[config.mk]
export PLATFORM = asap7
export DESIGN_NAME = pll_seq_ctrl
export DESIGN_NICKNAME = d
export VERILOG_FILES = /design/src/rtl/pll_pkg.sv /design/src/rtl/pll_lock_det.sv /design/src/rtl/pll_seq_ctrl.sv
export SDC_FILE = /design/constraint.sdc
export NUM_CORES = 1
export LEC_CHECK = 0
export BUFFER_PORTS_ARGS = -buffer_cell BUFx2_ASAP7_75t_R
export CORE_MARGIN = 1
export CORE_UTILIZATION = 40
export CORNER = TC
export CTS_CLUSTER_SIZE = 16
export DETAILED_ROUTE_END_ITERATION = 10
export HOLD_SLACK_MARGIN = 6.0
export PLACE_DENSITY_LB_ADDON = 0.3
export SLEW_MARGIN = 15
export SYNTH_ARGS = -nofsm -noshare
export SYNTH_HDL_FRONTEND = slang
export SYNTH_SLANG_ARGS = --single-unit
export TNS_END_PERCENT = 50
[constraint.sdc]
# times in ps, capacitances in fF
create_clock -name clkin -period 670 [get_ports clkin]
set_clock_uncertainty 5 [all_clocks]
set_input_delay 134 -clock clkin [delete_from_list [all_inputs] [get_ports clkin]]
set_output_delay 134 -clock clkin [all_outputs]
set_load 2 [all_outputs]
[src/rtl/pll_pkg.sv]
// Shared types and constants for the PLL configuration/lock sequencer.
package pll_pkg;

  localparam int P_W = 6;
  localparam int M_W = 10;
  localparam int S_W = 3;

  // Divider values presented to the PLL out of reset.
  localparam logic [P_W-1:0] DEF_P = 6'd1;
  localparam logic [M_W-1:0] DEF_M = 10'd1;
  localparam logic [S_W-1:0] DEF_S = 3'd0;

  // Fixed length of the bypass settle phase before the PLL is reset.
  localparam int BYPASS_CYCLES = 2;

  typedef enum logic [2:0] {
    ST_IDLE     = 3'd0,
    ST_BYPASS   = 3'd1,
    ST_RESET    = 3'd2,
    ST_LOCKWAIT = 3'd3,
    ST_LOCKED   = 3'd4,
    ST_FAIL     = 3'd5
  } pll_state_e;

endpackage

[src/rtl/pll_lock_det.sv]
// Phase-detector activity monitor: two-flop synchroniser on up/dn, then
// saturating quiet/active run-length counters with registered done flags.
module pll_lock_det #(
  parameter int LOCK_CYCLES   = 64,
  parameter int UNLOCK_CYCLES = 8
) (
  input  logic clk,
  input  logic rst,
  input  logic up,
  input  logic dn,
  input  logic clr,
  output logic quiet_done,
  output logic active_done
);

  localparam int QW = $clog2(LOCK_CYCLES + 1);
  localparam int AW = $clog2(UNLOCK_CYCLES + 1);
  localparam logic [QW-1:0] Q_MAX = QW'(LOCK_CYCLES);
  localparam logic [AW-1:0] A_MAX = AW'(UNLOCK_CYCLES);

  logic [1:0]    r_up_sync;
  logic [1:0]    r_dn_sync;
  logic [QW-1:0] r_quiet_cnt;
  logic [AW-1:0] r_active_cnt;
  logic          r_quiet_done;
  logic          r_active_done;
  logic          w_act;

  // Bring up/dn into the clkin domain.
  always_ff @(posedge clk) begin
    if (rst) begin
      r_up_sync <= 2'b00;
      r_dn_sync <= 2'b00;
    end else begin
      r_up_sync <= {r_up_sync[0], up};
      r_dn_sync <= {r_dn_sync[0], dn};
    end
  end

  assign w_act = r_up_sync[1] | r_dn_sync[1];

  // Run-length counters; each restarts on the opposite activity and saturates.
  always_ff @(posedge clk) begin
    if (rst || clr) begin
      r_quiet_cnt  <= '0;
      r_active_cnt <= '0;
    end else begin
      if (w_act)                   r_quiet_cnt <= '0;
      else if (r_quiet_cnt != Q_MAX) r_quiet_cnt <= r_quiet_cnt + 1'b1;
      if (!w_act)                   r_active_cnt <= '0;
      else if (r_active_cnt != A_MAX) r_active_cnt <= r_active_cnt + 1'b1;
    end
  end

  // Threshold compares are registered so the FSM sees a clean flop output.
  always_ff @(posedge clk) begin
    if (rst || clr) begin
      r_quiet_done  <= 1'b0;
      r_active_done <= 1'b0;
    end else begin
      r_quiet_done  <= (r_quiet_cnt == Q_MAX);
      r_active_done <= (r_active_cnt == A_MAX);
    end
  end

  assign quiet_done  = r_quiet_done;
  assign active_done = r_active_done;

endmodule

[src/rtl/pll_seq_ctrl.sv]
// PLL configuration and lock sequencer.
// Optional build macro: PLL_SEQ_RETRY_EN -- retry RESET/LOCKWAIT up to
// MAX_RETRY extra times after a lock timeout before declaring FAIL.
module pll_seq_ctrl
  import pll_pkg::*;
#(
  parameter int RST_CYCLES    = 16,
  parameter int LOCK_CYCLES   = 64,
  parameter int UNLOCK_CYCLES = 8,
  parameter int TIMEOUT       = 4096,
  parameter int MAX_RETRY     = 3
) (
  input  logic           clkin,
  input  logic           rst,
  input  logic           cfg_req,
  input  logic [P_W-1:0] cfg_p,
  input  logic [M_W-1:0] cfg_m,
  input  logic [S_W-1:0] cfg_s,
  output logic           cfg_ack,
  output logic           cfg_err,
  input  logic           up,
  input  logic           dn,
  output logic           pll_rst,
  output logic           pll_en,
  output logic           pll_bypass,
  output logic [P_W-1:0] pll_p,
  output logic [M_W-1:0] pll_m,
  output logic [S_W-1:0] pll_s,
  output logic           locked,
  output logic           busy,
  output logic           fail,
  output logic           lost_lock
);

  localparam int SEQ_W = $clog2(RST_CYCLES + 1);
  localparam logic [SEQ_W-1:0] SEQ_MAX  = SEQ_W'(RST_CYCLES);
  localparam logic [SEQ_W-1:0] BYP_LAST = SEQ_W'(BYPASS_CYCLES - 1);
  localparam logic [SEQ_W-1:0] RST_LAST = SEQ_W'(RST_CYCLES - 1);
  localparam int TO_W = $clog2(TIMEOUT + 1);
  localparam logic [TO_W-1:0] TO_MAX  = TO_W'(TIMEOUT);
  localparam logic [TO_W-1:0] TO_LAST = TO_W'(TIMEOUT - 1);

  pll_state_e     r_state, w_state_nxt;
  logic [SEQ_W-1:0] r_seq_cnt;
  logic [TO_W-1:0]  r_to_cnt;
  logic [P_W-1:0] r_p;
  logic [M_W-1:0] r_m;
  logic [S_W-1:0] r_s;
  logic r_ack, r_err, r_lost, r_fail;
  logic w_can_accept, w_cfg_ok, w_accept, w_reject;
  logic w_quiet_done, w_active_done, w_det_clr, w_to_hit;
  logic w_lost, w_retry_inc;

`ifdef PLL_SEQ_RETRY_EN
  localparam int RT_W = (MAX_RETRY > 0) ? $clog2(MAX_RETRY + 1) : 1;
  logic [RT_W-1:0] r_retry;
`else
  logic w_unused_retry_cfg;
  assign w_unused_retry_cfg = (MAX_RETRY != 0);
`endif

  // Requests are taken only in settled states; the cycle carrying the
  // previous ack/err is skipped so a still-held request is not re-taken.
  assign w_can_accept = cfg_req && !r_ack && !r_err &&
                        (r_state == ST_IDLE || r_state == ST_LOCKED || r_state == ST_FAIL);
  assign w_cfg_ok = (cfg_p != '0) && (cfg_m != '0);
  assign w_accept = w_can_accept && w_cfg_ok;
  assign w_reject = w_can_accept && !w_cfg_ok;
  assign w_to_hit = (r_to_cnt == TO_LAST);

  // Detector counters only run while the PLL is out of reset.
  assign w_det_clr = !(r_state == ST_LOCKWAIT || r_state == ST_LOCKED);

  pll_lock_det #(
    .LOCK_CYCLES  (LOCK_CYCLES),
    .UNLOCK_CYCLES(UNLOCK_CYCLES)
  ) u_lock_det (
    .clk        (clkin),
    .rst        (rst),
    .up         (up),
    .dn         (dn),
    .clr        (w_det_clr),
    .quiet_done (w_quiet_done),
    .active_done(w_active_done)
  );

  // State register.
  always_ff @(posedge clkin) begin
    if (rst) r_state <= ST_IDLE;
    else     r_state <= w_state_nxt;
  end

  // Next-state logic; a valid request overrides everything in accepting states.
  always_comb begin
    w_state_nxt = r_state;
    w_lost      = 1'b0;
    w_retry_inc = 1'b0;
    if (w_accept) begin
      w_state_nxt = ST_BYPASS;
    end else begin
      case (r_state)
        ST_IDLE:     w_state_nxt = ST_IDLE;
        ST_BYPASS:   if (r_seq_cnt == BYP_LAST) w_state_nxt = ST_RESET;
        ST_RESET:    if (r_seq_cnt == RST_LAST) w_state_nxt = ST_LOCKWAIT;
        ST_LOCKWAIT: begin
          if (w_quiet_done) begin
            w_state_nxt = ST_LOCKED;
          end else if (w_to_hit) begin
`ifdef PLL_SEQ_RETRY_EN
            if (r_retry < RT_W'(MAX_RETRY)) begin
              w_state_nxt = ST_RESET;
              w_retry_inc = 1'b1;
            end else begin
              w_state_nxt = ST_FAIL;
            end
`else
            w_state_nxt = ST_FAIL;
`endif
          end
        end
        ST_LOCKED: begin
          if (w_active_done) begin
            w_state_nxt = ST_BYPASS;
            w_lost      = 1'b1;
          end
        end
        ST_FAIL:     w_state_nxt = ST_FAIL;
        default:     w_state_nxt = ST_IDLE;
      endcase
    end
  end

  // Phase timer for BYPASS/RESET; restarts on every state change.
  always_ff @(posedge clkin) begin
    if (rst || (r_state != w_state_nxt)) r_seq_cnt <= '0;
    else if (r_seq_cnt != SEQ_MAX)      r_seq_cnt <= r_seq_cnt + 1'b1;
  end

  // Lock timeout: counts LOCKWAIT cycles of the current attempt.
  always_ff @(posedge clkin) begin
    if (rst || r_state != ST_LOCKWAIT) r_to_cnt <= '0;
    else if (r_to_cnt != TO_MAX)       r_to_cnt <= r_to_cnt + 1'b1;
  end

`ifdef PLL_SEQ_RETRY_EN
  // Retry budget, refilled by each accepted request.
  always_ff @(posedge clkin) begin
    if (rst || w_accept) r_retry <= '0;
    else if (w_retry_inc) r_retry <= r_retry + 1'b1;
  end
`endif

  // Divider registers, handshake pulses and sticky fail flag.
  always_ff @(posedge clkin) begin
    if (rst) begin
      r_p    <= DEF_P;
      r_m    <= DEF_M;
      r_s    <= DEF_S;
      r_ack  <= 1'b0;
      r_err  <= 1'b0;
      r_lost <= 1'b0;
      r_fail <= 1'b0;
    end else begin
      r_ack  <= w_accept;
      r_err  <= w_reject;
      r_lost <= w_lost;
      if (w_accept) begin
        r_p    <= cfg_p;
        r_m    <= cfg_m;
        r_s    <= cfg_s;
        r_fail <= 1'b0;
      end else if (w_state_nxt == ST_FAIL) begin
        r_fail <= 1'b1;
      end
    end
  end

  assign cfg_ack    = r_ack;
  assign cfg_err    = r_err;
  assign lost_lock  = r_lost;
  assign fail       = r_fail;
  assign pll_p      = r_p;
  assign pll_m      = r_m;
  assign pll_s      = r_s;
  assign pll_en     = (r_state == ST_LOCKWAIT) || (r_state == ST_LOCKED);
  assign pll_rst    = !pll_en;
  assign pll_bypass = (r_state != ST_LOCKED);
  assign locked     = (r_state == ST_LOCKED);
  assign busy       = (r_state == ST_BYPASS) || (r_state == ST_RESET) ||
                      (r_state == ST_LOCKWAIT);

endmodule
[asap7_excerpts/config.mk]
# From asap7/config.mk (excerpt)
# A value set with ?= is a default, which the design's own settings replace.
export DONT_USE_CELLS          = *x1p*_ASAP7* *xp*_ASAP7*
export DONT_USE_CELLS          += SDF* ICG*
export MIN_ROUTING_LAYER       ?= M2
export MIN_CLK_ROUTING_LAYER   ?= M4
export MAX_ROUTING_LAYER       ?= M7
[asap7_excerpts/tech.lef]
# From asap7/lef/asap7_tech_1x_201209.lef (excerpt)
LAYER M1
  TYPE ROUTING ;
  DIRECTION VERTICAL ;
  PITCH 0.036 ;
  WIDTH 0.018 ;
END M1
LAYER M2
  TYPE ROUTING ;
  DIRECTION HORIZONTAL ;
  WIDTH 0.018 ;
  PITCH 0.045 0.036 ;
END M2
LAYER M3
  TYPE ROUTING ;
  DIRECTION VERTICAL ;
  PITCH 0.036 ;
  WIDTH 0.018 ;
END M3
LAYER M4
  TYPE ROUTING ;
  DIRECTION HORIZONTAL ;
  PITCH 0.048 ;
  WIDTH 0.024 ;
END M4
LAYER M5
  TYPE ROUTING ;
  DIRECTION VERTICAL ;
  PITCH 0.048 ;
  WIDTH 0.024 ;
END M5
LAYER M6
  TYPE ROUTING ;
  DIRECTION HORIZONTAL ;
  PITCH 0.064 ;
  WIDTH 0.032 ;
END M6
LAYER M7
  TYPE ROUTING ;
  DIRECTION VERTICAL ;
  PITCH 0.064 ;
  WIDTH 0.032 ;
  TYPE ROUTING ;
  DIRECTION VERTICAL ;
END M7
# From asap7/lef/asap7sc7p5t_28_R_1x_220121a.lef (excerpt)
SITE asap7sc7p5t
  CLASS CORE ;
  SIZE 0.054 BY 0.270 ;
END asap7sc7p5t
[asap7_excerpts/setRC.tcl]
# From asap7/setRC.tcl (excerpt)
# Resistance in kohm and capacitance in fF, per um of wire. Final timing uses extracted values instead.
set_layer_rc -layer M2 -resistance 4.62311E-02 -capacitance 1.84542E-01
set_layer_rc -layer M3 -resistance 3.63251E-02 -capacitance 1.53955E-01
set_layer_rc -layer M4 -resistance 2.03083E-02 -capacitance 1.89434E-01
set_layer_rc -layer M5 -resistance 1.93005E-02 -capacitance 1.71593E-01
set_layer_rc -layer M6 -resistance 1.18619E-02 -capacitance 1.76146E-01
set_layer_rc -layer M7 -resistance 1.25311E-02 -capacitance 1.47030E-01
set_wire_rc -signal -resistance 3.23151E-02 -capacitance 1.73323E-01
set_wire_rc -clock -resistance 5.13971E-02 -capacitance 1.44549E-01
[asap7_excerpts/cells.lib]
/* Excerpt of the cell library that the flow read, with its values unchanged. Cells: for some kinds
   of gate, the type with the most instances after synthesis of run 1. It also covers part of the
   worst setup path after layout of run 1. Delay tables are given for some arcs of that path, cut to
   the rows and columns near its slews and loads. Of an arc's conditions, only those that set its
   delay on the path are kept. All files have the units and conditions of the first. Other cells,
   attributes and tables are omitted. */
/* asap7/lib/NLDM/asap7sc7p5t_AO_RVT_TT_nldm_211120.lib.gz */
library (asap7sc7p5t_AO_RVT_TT_nldm_211120) {
  delay_model : table_lookup;
  capacitive_load_unit (1,ff);
  leakage_power_unit : "1pW";
  time_unit : "1ps";
  voltage_unit : "1V";
  nom_temperature : 25;
  nom_voltage : 0.7;
  operating_conditions (PVT_0P7V_25C) {
    process : 1;
    temperature : 25;
    voltage : 0.7;
  }
  lu_table_template (delay_template_7x7_x1) {
    variable_1 : input_net_transition;
    variable_2 : total_output_net_capacitance;
  }
  cell (AO21x1_ASAP7_75t_R) {
    area : 0.08748;
    pin (Y) {
      direction : output;
      function : "(A1 * A2) + (B)";
      timing () {
        related_pin : "B";
        timing_sense : positive_unate;
        timing_type : combinational;
        when : "(!A1 * A2)";
        cell_rise (delay_template_7x7_x1) {
          index_1 ("5, 10, 20");
          index_2 ("2.88, 5.76, 11.52");
          values ( \
            "22.6744, 34.1131, 56.8478", \
            "24.4576, 35.9069, 58.6537", \
            "27.4473, 38.9215, 61.6826" \
          );
        }
      }
    }
    pin (A1) {
      direction : input;
      capacitance : 0.556025;
      rise_capacitance : 0.556025;
      fall_capacitance : 0.547479;
    }
    pin (A2) {
      direction : input;
      capacitance : 0.57002;
      rise_capacitance : 0.57002;
      fall_capacitance : 0.56961;
    }
    pin (B) {
      direction : input;
      capacitance : 0.570737;
      rise_capacitance : 0.56451;
      fall_capacitance : 0.570737;
    }
  }
}
/* asap7/lib/NLDM/asap7sc7p5t_INVBUF_RVT_TT_nldm_220122.lib.gz */
library (asap7sc7p5t_INVBUF_RVT_TT_nldm_211120) {
  lu_table_template (delay_template_7x7_x1) {
    variable_1 : input_net_transition;
    variable_2 : total_output_net_capacitance;
  }
  cell (BUFx2_ASAP7_75t_R) {
    area : 0.0729;
    pin (Y) {
      direction : output;
      function : "A";
      timing () {
        related_pin : "A";
        timing_sense : positive_unate;
        timing_type : combinational;
        cell_fall (delay_template_7x7_x1) {
          index_1 ("5, 10");
          index_2 ("1.44, 2.88");
          values ( \
            "18.469, 21.5177", \
            "20.1543, 23.2247" \
          );
        }
      }
    }
    pin (A) {
      direction : input;
      capacitance : 0.534279;
      rise_capacitance : 0.534279;
      fall_capacitance : 0.53423;
    }
  }
  cell (INVx1_ASAP7_75t_R) {
    area : 0.04374;
    leakage_power () {
      value : 51.1588;
    }
    pin (Y) {
      direction : output;
      function : "!A";
    }
    pin (A) {
      direction : input;
      capacitance : 0.619928;
      rise_capacitance : 0.619928;
      fall_capacitance : 0.619647;
    }
  }
}
/* asap7/lib/NLDM/asap7sc7p5t_SEQ_RVT_TT_nldm_220123.lib */
library (asap7sc7p5t_SEQ_RVT_TT_nldm_220123) {
  cell (DFFHQNx1_ASAP7_75t_R) {
    area : 0.2916;
    leakage_power () {
      value : 229.737;
    }
    pin (QN) {
      direction : output;
      function : "IQN";
    }
    pin (CLK) {
      direction : input;
      capacitance : 0.474736;
      rise_capacitance : 0.474467;
      fall_capacitance : 0.474736;
    }
    pin (D) {
      direction : input;
      capacitance : 0.558822;
      rise_capacitance : 0.558822;
      fall_capacitance : 0.555706;
    }
    ff (IQN,IQNN) {
      clocked_on : "CLK";
      next_state : "!D";
    }
  }
}
/* asap7/lib/NLDM/asap7sc7p5t_SIMPLE_RVT_TT_nldm_211120.lib.gz */
library (asap7sc7p5t_SIMPLE_RVT_TT_nldm_211120) {
  lu_table_template (delay_template_7x7_x1) {
    variable_1 : input_net_transition;
    variable_2 : total_output_net_capacitance;
  }
  cell (AND4x2_ASAP7_75t_R) {
    area : 0.11664;
    pin (Y) {
      direction : output;
      function : "(A * B * C * D)";
      timing () {
        related_pin : "C";
        timing_sense : positive_unate;
        timing_type : combinational;
        cell_rise (delay_template_7x7_x1) {
          index_1 ("10, 20, 40");
          index_2 ("1.44, 2.88, 5.76");
          values ( \
            "36.4583, 41.1861, 48.8631", \
            "38.2882, 43.0265, 50.7215", \
            "41.8059, 46.535, 54.1687" \
          );
        }
      }
    }
    pin (A) {
      direction : input;
      capacitance : 0.594102;
      rise_capacitance : 0.593134;
      fall_capacitance : 0.594102;
    }
    pin (B) {
      direction : input;
      capacitance : 0.551155;
      rise_capacitance : 0.551155;
      fall_capacitance : 0.540222;
    }
    pin (C) {
      direction : input;
      capacitance : 0.548683;
      rise_capacitance : 0.548683;
      fall_capacitance : 0.536434;
    }
    pin (D) {
      direction : input;
      capacitance : 0.565816;
      rise_capacitance : 0.565816;
      fall_capacitance : 0.553128;
    }
  }
  cell (AND5x1_ASAP7_75t_R) {
    area : 0.11664;
    pin (Y) {
      direction : output;
      function : "(A * B * C * D * E)";
      timing () {
        related_pin : "C";
        timing_sense : positive_unate;
        timing_type : combinational;
        cell_rise (delay_template_7x7_x1) {
          index_1 ("80, 160, 320");
          index_2 ("5.76, 11.52");
          values ( \
            "71.9429, 95.6734", \
            "81.0108, 104.961", \
            "93.1115, 117.179" \
          );
        }
      }
    }
    pin (A) {
      direction : input;
      capacitance : 0.515454;
      rise_capacitance : 0.513543;
      fall_capacitance : 0.515454;
    }
    pin (B) {
      direction : input;
      capacitance : 0.467662;
      rise_capacitance : 0.467662;
      fall_capacitance : 0.45698;
    }
    pin (C) {
      direction : input;
      capacitance : 0.466734;
      rise_capacitance : 0.466734;
      fall_capacitance : 0.454886;
    }
    pin (D) {
      direction : input;
      capacitance : 0.468173;
      rise_capacitance : 0.468173;
      fall_capacitance : 0.455267;
    }
    pin (E) {
      direction : input;
      capacitance : 0.505024;
      rise_capacitance : 0.505024;
      fall_capacitance : 0.491115;
    }
  }
  cell (NAND2x1_ASAP7_75t_R) {
    area : 0.08748;
    leakage_power () {
      value : 91.2355;
    }
    pin (Y) {
      direction : output;
      function : "(!A) + (!B)";
    }
    pin (A) {
      direction : input;
      capacitance : 0.990183;
      rise_capacitance : 0.990183;
      fall_capacitance : 0.953971;
    }
    pin (B) {
      direction : input;
      capacitance : 0.990331;
      rise_capacitance : 0.988843;
      fall_capacitance : 0.990331;
    }
  }
  cell (NAND3x1_ASAP7_75t_R) {
    area : 0.16038;
    pin (Y) {
      direction : output;
      function : "(!A) + (!B) + (!C)";
      timing () {
        related_pin : "A";
        timing_sense : negative_unate;
        timing_type : combinational;
        cell_rise (delay_template_7x7_x1) {
          index_1 ("20, 40");
          index_2 ("11.52, 23.04, 46.08");
          values ( \
            "58.6012, 104.261, 195.142", \
            "65.9822, 111.641, 202.353" \
          );
        }
      }
    }
    pin (A) {
      direction : input;
      capacitance : 1.29358;
      rise_capacitance : 1.29249;
      fall_capacitance : 1.29358;
    }
    pin (B) {
      direction : input;
      capacitance : 1.26033;
      rise_capacitance : 1.26033;
      fall_capacitance : 1.20717;
    }
    pin (C) {
      direction : input;
      capacitance : 1.208;
      rise_capacitance : 1.208;
      fall_capacitance : 1.14982;
    }
  }
  cell (OR4x1_ASAP7_75t_R) {
    area : 0.10206;
    pin (Y) {
      direction : output;
      function : "(A) + (B) + (C) + (D)";
      timing () {
        related_pin : "D";
        timing_sense : positive_unate;
        timing_type : combinational;
        cell_fall (delay_template_7x7_x1) {
          index_1 ("5, 10, 20");
          index_2 ("0.72, 1.44, 2.88, 5.76");
          values ( \
            "36.674, 40.7448, 47.3437, 58.3922", \
            "37.6846, 41.7428, 48.3407, 59.393", \
            "39.549, 43.6281, 50.2253, 61.2706" \
          );
        }
      }
    }
    pin (A) {
      direction : input;
      capacitance : 0.596175;
      rise_capacitance : 0.596175;
      fall_capacitance : 0.592498;
    }
    pin (B) {
      direction : input;
      capacitance : 0.551855;
      rise_capacitance : 0.541074;
      fall_capacitance : 0.551855;
    }
    pin (C) {
      direction : input;
      capacitance : 0.547777;
      rise_capacitance : 0.537029;
      fall_capacitance : 0.547777;
    }
    pin (D) {
      direction : input;
      capacitance : 0.567232;
      rise_capacitance : 0.554792;
      fall_capacitance : 0.567232;
    }
  }
}
# Use of the excerpt's cells after synthesis of run 1
[synth_cells_by_type]
columns = ["cell_type", "count", "area_um2"]
rows = [
  ["DFFHQNx1", 61, 17.788],
  ["INVx1", 38, 1.662],
  ["NAND2x1", 32, 2.799],
  ["BUFx2", 9, 0.656],
  ["OR4x1", 6, 0.612],
  ["AND5x1", 4, 0.467],
  ["AO21x1", 4, 0.350],
  ["NAND3x1", 2, 0.321],
  ["AND4x2", 2, 0.233],
  ["other types (17)", 127, 13.064],
  ["all cells", 285, 37.952],
]

# Cell delays on the worst setup path of the routed design of run 1
# Extracted parasitics: loads include the wires, and delays are computed at the effective capacitance, not at the whole load.
[layout_path_start]
path_type = "input-to-reg"
input_arrival_ps = 134.0
[layout_arcs]
columns = ["cell_type", "pins", "edges", "input_wire_delay_ps", "in_slew_ps", "load_fF", "arc_delay_ps", "t_out_ps"]
rows = [
  ["BUFx2", "A to Y", "fall to fall", 0.0, 0.1, 1.24, 16.4, 150.4],
  ["OR4x1", "D to Y", "fall to fall", 0.1, 8.9, 1.25, 40.4, 190.8],
  ["OR4x1", "D to Y", "fall to fall", 0.2, 17.9, 2.95, 50.0, 241.1],
  ["NAND3x1", "A to Y", "fall to rise", 0.2, 29.8, 17.31, 82.4, 323.7],
  ["AND5x1", "C to Y", "rise to rise", 6.1, 174.5, 0.64, 60.8, 390.6],
  ["AO21x1", "B to Y", "rise to rise", 0.0, 18.4, 3.33, 28.7, 419.3],
  ["AND4x2", "C to Y", "rise to rise", 0.2, 34.4, 0.72, 38.5, 458.0],
]
[layout_path_end]
t_arrival_ps = 458.0
required_time_ps = 710.5
path_slack_ps = 252.4

==> flow_summary.json, run 1 <==
{
  "status": "finished clean",
  "clk_pin_slew_ps": 30,
  "m2_length_um": 259,
  "min_period_ps": 418,
  "cts.sinks": 61,
  "routedWlPerCell_um": 1.55,
  "min_to": "u_lock_det.r_up_sync[1]$_SDFF_PP0_",
  "finalSetupViolCount": 0,
  "hold_start": "u_lock_det.r_up_sync[0]$_SDFF_PP0_",
  "grt_pass1_wl_mm": 1.06,
  "syn_inst": 285,
  "grt_overflow_total": 0,
  "clockBufferDepth": 2,
  "rsz0062_at_grt": "false",
  "synth_area_leader_cell": "DFFHQNx1",
  "avgSynthCellArea_um2": 0.133,
  "postLayoutCellArea_um2": 44.5,
  "start_kind": "primary input",
  "combPwrFrac_pct": 17.0,
  "finalMaxSlewViolations": 0,
  "min_path_type": "reg -> reg",
  "cellInternalPower_uw": 171,
  "ant_nets": 0,
  "synth.yosys.warnings": 1,
  "synth-seq-cells": 61,
  "ys.flop_type": "DFFHQNx1",
  "hold_buffers": 0,
  "cp.required_ps": 710,
  "cts_max_level": 3,
  "clockPowerShare_pct": 30.8,
  "swShare_pct": 27.3,
  "cp_data_arrival_time_ps": 458,
  "wl_m4_um": 61,
  "synth_nets": 309,
  "rr_startpoint": "r_state[2]$_SDFF_PP0_",
  "reg2reg_slack_ps": 272,
  "p_leak_uw": 0.0394,
  "power_frac_seq_pct": 52.1,
  "dp_hpwl_um": 464,
  "finalHoldViolCount": 0,
  "min_period_over_period_pct": 62.3,
  "first_pass_iters": 3,
  "tightest_slew_ps": 175,
  "initial_core_util_pct": 41.5,
  "worst-setup-path-type": "in -> reg",
  "clock_latency_ps": 62,
  "dr_wl_m3_um": 281,
  "io_pins": 52,
  "critPathCaptureType": "flop",
  "cts_tree": "done",
  "place.gp.congestion": 0.550,
  "yosysSeqAreaShare_pct": 46.9,
  "coreArea_um2": 91.3,
  "portBuffers": 51,
  "die_h_um": 11.7,
  "grt_max_degree": 29,
  "multi_input_area_um2": 17.7,
  "cts_setup_buffers": 0,
  "drtIter0Drc": 73,
  "routed_wl_um": 637,
  "r2r-end": "r_seq_cnt[2]$_SDFFE_PP0P_",
  "post-route-util_pct": 48.7,
  "die_w_um": 11.7,
  "register_area_um2": 17.8,
  "dieArea_um2": 138,
  "synth_area_um2": 38.0,
  "fin_nets": 361,
  "maxSlewHeadroom_pct": 45.5,
  "cts_resized": 0,
  "power.density_nw_per_um2": 5290,
  "finalSetupTns_ps": 0,
  "grt_pass1_vias": 2434,
  "drive_above_1_share_pct": 36.8,
  "synthDominantCellAreaShare_pct": 46.9,
  "synth.area.top_cells": "DFFHQNx1, NAND2x1, AND3x1, OA211x2, INVx1",
  "via_count": 2558,
  "min_delay_path_depth": 1,
  "cp_max_fo": 21,
  "numCtsBuffers": 9,
  "peakVddDrop_mv": 1.16,
  "synthArstFlopShare_pct": 0,
  "r2r_cells": 6,
  "power_switching_uw": 64.3,
  "place_area_um2": 43.0,
  "synth_cell_types": 26,
  "drc_errors": 0,
  "synthToLayoutAreaGrowth_pct": 17.2,
  "nFillCells": 480,
  "rows": 35,
  "synth_most_common_cell": "DFFHQNx1",
  "antenna_cells": 0,
  "viasPerCell": 6.21,
  "root_buffer": "BUFx2",
  "grtUsageTotal_pct": 5.94,
  "cap_violations": 0,
  "ys_top_cells_by_count": "DFFHQNx1, INVx1, NAND2x1",
  "max_freq_mhz": 2390
}
==> layer usage <==
layer	vias up	part of all wire (%)	global-route usage, %
M1	1072	-	-
M2	1350	41	12.9
M3	101	44	10.4
M4	35	9.6	3.22
M5	0	5.3	2.97
M6	0	0	0
M7	-	0	0
==> worst max-delay path: stages <==
cell	delay, ps
BUFx2	16
OR4x1	40
OR4x1	50
NAND3x1	82
AND5x1	61
AO21x1	29
AND4x2	38
==> worst max path at each step <==
| stage | startpoint | to | slack (ps) | depth (start not counted) |
|---|---|---|---|---|
| detailed placement | cfg_m[3] | r_seq_cnt[2]$_SDFFE_PP0P_ | 191 | 7 |
| global placement | cfg_m[3] | r_seq_cnt[0]$_SDFFE_PP0P_ | 194 | 7 |
| floorplan | cfg_m[3] | r_seq_cnt[0]$_SDFFE_PP0P_ | 290 | 6 |
| CTS | r_state[0]$_SDFF_PP0_ | pll_en | 250 | 6 |
| global route | r_state[0]$_SDFF_PP0_ | pll_en | 235 | 6 |
| finish | cfg_m[3] | r_seq_cnt[2]$_SDFFE_PP0P_ | 252 | 7 |
==> logic make-up (layout without fill, tap and decap cells) <==
logic type / Yosys count / count (layout) / synth area share (%)
and+or+nand+nor: 126 / 126 / 30.7
DFF: 61 / 61 / 46.9
buffers and inverters: 49 / 106 / 6.57
AOI/OAI and AO/OA: 39 / 39 / 11.6
xor gates and xnor gates: 10 / 10 / 4.23
==> through the flow <==
stage | std cells | hold WS, ps | worst slack (ps) | total power, µW
after CTS | 412 | 44.2 | 250 | 237
after global routing | 412 | 45.6 | 235 | 243
final | 412 | 43.7 | 252 | 235
after floorplan | 285 | 43.6 | 290 | 158
after detailed placement | 396 | 44.8 | 191 | 168
after global placement | 396 | 44.2 | 194 | 167
==> final cells by class <==
type | instances | area share [%]
timing repair buffer | 52 | 8.55
clock inverter | 2 | 0.328
multi-input combinational | 175 | 39.7
sequential | 61 | 40.0
clock buffer | 14 | 3.08
tap | 70 | 4.59
inverter | 38 | 3.74
==> power groups by stage <==
| stage | logic (µW) | clock network, µW | registers [µW] |
|---|---|---|---|
| 6_report | 40.0 | 72.6 | 123 |
| 2_1_floorplan | 31.8 | 0 | 126 |
| 4_1_cts | 40.4 | 73.5 | 123 |
| 3_3_place_gp | 40.0 | 0 | 127 |
| 3_5_place_dp | 40.3 | 0 | 127 |
| 5_1_grt | 42.4 | 77.6 | 123 |
==> cell usage in the layout (no fill, tap or decap), types with 2 or more instances in the layout <==
cell	instances
AND2x2	13
AND3x1	27
AND4x1	12
AND4x2	2
AND5x1	4
AO21x1	4
AOI21x1	2
BUFx10	2
BUFx2	61
BUFx4f	2
DFFHQNx1	61
INVx1	38
INVx3	2
NAND2x1	32
NAND3x1	2
NOR2x1	7
OA211x2	20
OA21x2	3
OAI21x1	7
OR2x2	9
OR3x1	10
OR4x1	6
OR5x1	2
XNOR2x2	3
XOR2x2	7
==> registers in the layout (all words and copies together) (netlist names), 2 cells and up <==
register                 cells
r_to_cnt                    13
r_seq_cnt                    5
u_lock_det.r_active_cnt      4
r_state                      3
pll_s                        3
u_lock_det.r_up_sync         2
pll_m                       10
pll_p                        6
u_lock_det.r_quiet_cnt       7
u_lock_det.r_dn_sync         2
(Power assumes the default switching activity.)
==> run 2: changes to the inputs <==
ABC_AREA = 1   (was unset)
clock period = 370 ps   (was 670 ps; I/O delays follow)
==> run 2 against run 1 <==
- global-route usage fell by 0.18 points
- synthesized cell count rose by 13%
- register-to-register slack got worse by 210 ps
- cell count rose by 11%
- critical path type is now reg -> out
- largest power group unchanged
==> flow_summary.json, run 2 <==
{
  "start_kind": "flop",
  "yosysSeqAreaShare_pct": 42.7,
  "wl_m4_um": 36,
  "cp_max_fo": 6,
  "power.density_nw_per_um2": 8220,
  "path_delay_family": "buffers and inverters",
  "worst-setup-path-type": "reg -> out",
  "grt_pass1_vias": 2677,
  "min_period_ps": 346,
  "finalSetupTns_ps": 0,
  "cp.required_ps": 291,
  "cts_max_level": 3,
  "largest_register_ffs": 13,
  "coreArea_um2": 101,
  "ys_top_cells_by_count": "DFFHQNx1, INVx1, NOR2x1",
  "min_delay_path_depth": 2,
  "grt_overflow_total": 0,
  "m2_length_um": 265,
  "dr_wl_m3_um": 309,
  "clockBufferDepth": 2,
  "path_buf_inv": 4,
  "first_pass_iters": 4,
  "grtUsageTotal_pct": 5.76,
  "drive_above_1_share_pct": 28.8,
  "synth.area.top_cells": "DFFHQNx1, NOR2x1, INVx1, NAND2x1, AO22x1",
  "p_leak_uw": 0.0409,
  "cap_violations": 0,
  "ys.flop_type": "DFFHQNx1",
  "synth_cell_types": 33,
  "maxSlewHeadroom_pct": 59.6,
  "cp_slowest_cell": "DFFHQNx1",
  "peakVddDrop_mv": 2.00,
  "synth-seq-cells": 61,
  "synthToLayoutAreaGrowth_pct": 15.9,
  "min_period_over_period_pct": 93.4,
  "io_pins": 52,
  "place.gp.congestion": 0.516,
  "synth_area_um2": 41.7,
  "cts.sinks": 61,
  "rows": 37,
  "tightest_slew_ps": 129,
  "cpPeakStageDelay_ps": 68,
  "drc_errors": 0,
  "finalMaxSlewViolations": 0,
  "max_freq_mhz": 2890,
  "finalSetupViolCount": 0,
  "path_cells": "BUFx3 > INVx4 > NAND2x2 > NOR2x2 > NOR2x1 > INVx1 > BUFx2",
  "clk_pin_slew_ps": 31,
  "die_h_um": 12.2,
  "hold_buffers": 0,
  "top_register": "r_to_cnt",
  "synth_most_common_cell": "DFFHQNx1",
  "synth.yosys.warnings": 1,
  "antenna_cells": 0,
  "min_path_type": "in -> reg",
  "via_count": 2604,
  "critPathCaptureType": "output port",
  "cts_resized": 0,
  "dp_hpwl_um": 515,
  "ant_nets": 0,
  "finalHoldViolCount": 0,
  "cts_tree": "done",
  "routedWlPerCell_um": 1.43,
  "drtIter0Drc": 39,
  "cts_setup_buffers": 0,
  "cp_data_arrival_time_ps": 267,
  "portBuffers": 51,
  "status": "finished clean",
  "syn_inst": 321,
  "nFillCells": 543,
  "r2r_cells": 7,
  "clock_latency_ps": 62,
  "avgSynthCellArea_um2": 0.130,
  "root_buffer": "BUFx2",
  "fin_nets": 401,
  "worst-path-stages": 7,
  "multi_input_area_um2": 19.9,
  "dieArea_um2": 149,
  "synthDominantCellAreaShare_pct": 42.7,
  "die_w_um": 12.2,
  "grt_max_degree": 23,
  "layout_common_cells": "DFFHQNx1, BUFx2, INVx1",
  "register_area_um2": 17.8,
  "rsz0062_at_grt": "false",
  "initial_core_util_pct": 41.1,
  "viasPerCell": 5.71,
  "synth_area_leader_cell": "DFFHQNx1",
  "post-route-util_pct": 47.6,
  "grt_pass1_wl_mm": 1.12,
  "synth_nets": 345,
  "numCtsBuffers": 9,
  "synthArstFlopShare_pct": 0,
  "routed_wl_um": 653
}
==> run 2: cell count changes in the layout (fill, tap and decap cells not counted), sizes merged, moves of 5 or more <==
cell   delta
NAND2     -5
NOR3      +7
AND4     -12
OR3       -5
AO22     +17
AOI21     +7
NAND3     +8
NOR2     +35
OR2       -9
OR4       -6
INV      +29
OA211    -19
==> run 2: path summary, 6_finish.rpt <==
check	start	to	slack (ps)
worst min-delay path	up	u_lock_det.r_up_sync[0]$_SDFF_PP0_	22
worst min register to register	u_lock_det.r_dn_sync[0]$_SDFF_PP0_	u_lock_det.r_dn_sync[1]$_SDFF_PP0_	45
worst max-delay path	r_state[2]$_SDFF_PP0_	pll_en	24
worst max register to register	r_state[1]$_SDFF_PP0_	lost_lock$_SDFF_PP0_	57
==> run 2: cells by family after synthesis <==
group,Yosys count,share of synthesized area [%]
compound gates,49,13.7
xor+xnor,7,2.70
buf+inv,74,9.42
flops,61,42.7
simple gates,130,31.5
==> run 2: report_power, final <==
part           internal (µW)  switching, µW
Clock                   44.7           70.0
Combinational           27.9           40.2
Sequential               208           5.67
Total                    281            116
==> run 2: cell type report <==
type / instances / area share [%]
multi-input combinational: 186 / 41.3
sequential: 61 / 36.9
timing repair buffer: 53 / 8.07
inverter: 66 / 6.59
tap: 74 / 4.47
clock buffer: 13 / 2.24
clock inverter: 3 / 0.453
==> run 2: metrics by stage <==
| stage | cells | hold WS, ps | cell area [µm²] | setup slack, ps | power [µW] |
|---|---|---|---|---|---|
| after floorplan | 321 | 43.8 | 41.7 | 103 | 275 |
| after global placement | 440 | 45.2 | 47.0 | 61.7 | 291 |
| after detailed placement | 440 | 45.3 | 47.0 | 57.7 | 292 |
| after CTS | 456 | 19.1 | 48.3 | 19.7 | 400 |
| after global routing | 456 | 15.0 | 48.3 | 8.11 | 410 |
| final | 456 | 22.4 | 48.3 | 24.3 | 397 |
==> run 2: routing by layer <==
metal | vias to the layer above | share of wire (%) | global-route usage (%)
M1 | 1130 | - | -
M2 | 1336 | 41 | 11.7
M3 | 94 | 47 | 11.2
M4 | 44 | 5.5 | 2.35
M5 | 0 | 6.4 | 3.18
M6 | 0 | 0 | 0
M7 | - | 0 | 0
==> run 3: changes to the inputs <==
PLACE_DENSITY = 0.72   (was unset)
PLACE_DENSITY_LB_ADDON = unset   (was 0.3)
==> run 3 against run 2 <==
- core utilization increased by 0.91 points
- clock power increased by 55%
- cell area increased by 1.9%
- worst setup slack improved by 1.0 ps
- sequential power about the same
- flip-flop and latch count unchanged
- clock-buffer cell count increased by 2
- first-iteration DRC count increased by 28%
- maximum frequency increased by 0.29%
- hold slack got worse by 0.41 ps
- critical path type unchanged
- highest routed layer unchanged
==> flow_summary.json, run 3 (synthesis results as in run 2) <==
{
  "cts_tree": "done",
  "clockBufferDepth": 2,
  "place.gp.congestion": 0.516,
  "clk_pin_slew_ps": 31,
  "layout_common_cells": "DFFHQNx1, BUFx2, INVx1",
  "critPathCaptureType": "output port",
  "numCtsBuffers": 9,
  "rows": 37,
  "postLayoutCellArea_um2": 49.2,
  "critPathLaunch": "r_state[2]$_SDFF_PP0_",
  "grt_pass1_vias": 2735,
  "via_count": 2620,
  "grtUsageTotal_pct": 6.00,
  "cts_resized": 0,
  "routedWlPerCell_um": 1.44,
  "fin_nets": 402,
  "root_buffer": "BUFx2",
  "finalHoldViolCount": 0,
  "worst-setup-path-type": "reg -> out",
  "power.density_nw_per_um2": 9360,
  "finalMaxSlewViolations": 0,
  "portBuffers": 51,
  "top_register": "r_to_cnt",
  "synthToLayoutAreaGrowth_pct": 18.1,
  "routed_wl_um": 658,
  "grt_pass1_wl_mm": 1.15,
  "hold_start": "up",
  "dp.cells": 441,
  "max_freq_mhz": 2900,
  "die_w_um": 12.2,
  "peakVddDrop_mv": 2.82,
  "coreArea_um2": 101,
  "grt_max_degree": 23,
  "ant_nets": 0,
  "post-route-util_pct": 48.5,
  "clock_latency_ps": 63,
  "cts.sinks": 61,
  "drtIter0Drc": 50,
  "dp_hpwl_um": 515,
  "die_h_um": 12.2,
  "cap_violations": 0,
  "finalSetupTns_ps": 0,
  "first_pass_iters": 3,
  "start_kind": "flop",
  "place_area_um2": 47.0,
  "finalNonFillerCells": 456,
  "cp.required_ps": 291,
  "rr_startpoint": "r_state[1]$_SDFF_PP0_",
  "hold_buffers": 0,
  "io_pins": 52,
  "total_power_uw": 460,
  "largest_register_ffs": 13,
  "status": "finished clean",
  "p_leak_uw": 0.0426,
  "reg2reg_slack_ps": 56,
  "finalSetupViolCount": 0,
  "rsz0062_at_grt": "false",
  "tightest_slew_ps": 128,
  "cp_max_fo": 6,
  "dieArea_um2": 149,
  "viasPerCell": 5.75,
  "maxSlewHeadroom_pct": 60.0,
  "min_period_over_period_pct": 93.2,
  "drc_errors": 0,
  "grt_overflow_total": 0,
  "cp_data_arrival_time_ps": 266,
  "antenna_cells": 0,
  "cts_setup_buffers": 0,
  "min_path_type": "in -> reg",
  "cts_max_level": 3,
  "initial_core_util_pct": 41.1,
  "drive_above_1_share_pct": 28.8,
  "min_period_ps": 345
}
[run 3: critical path, stage by stage (launching register included)]
cell      delay [ps]
DFFHQNx1          66
BUFx3             35
INVx4             12
NAND2x2           17
NOR2x2            23
NOR2x1            17
INVx1              9
BUFx2             21
[run 3: stage by stage]
stage	hold WS [ps]	worst slack, ps
global placement	44.5	62.1
detailed placement	44.6	58.4
floorplan	43.8	103
CTS	19.6	23.1
finish	22.0	25.3
global route	13.0	8.70
[run 3: area by class of cell]
| type | instances | area, µm² |
|---|---|---|
| inverter | 66 | 3.18 |
| sequential | 61 | 17.8 |
| clock buffer | 15 | 2.13 |
| tap | 74 | 2.16 |
| timing repair buffer | 54 | 3.98 |
| fill | 513 | 52.2 |
| multi-input combinational | 186 | 19.9 |
[run 3: per-layer routing]
metal	global-route usage, %	vias up	wire length, µm
M4	3.18	44	52
M6	0	0	0
M1	-	1131	-
M2	12.1	1336	261
M5	2.82	0	36
M3	11.4	109	306
M7	0	-	0
[run 3: report_power, final]
part | leakage [µW] | total [µW] | internal [µW] | switching [µW]
Clock | 0.00286 | 178 | 108 | 70.2
Combinational | 0.0262 | 68.5 | 28.1 | 40.4
Sequential | 0.0135 | 214 | 208 | 5.58
Total | 0.0426 | 460 | 344 | 116
[run 3: path summary, 6_finish.rpt]
check / depth (start not counted) / end
setup / recovery: 7 / pll_en
hold / removal: 2 / u_lock_det.r_up_sync[0]$_SDFF_PP0_
setup reg to reg: 8 / fail$_SDFFE_PP0P_
hold reg to reg: 1 / u_lock_det.r_up_sync[1]$_SDFF_PP0_
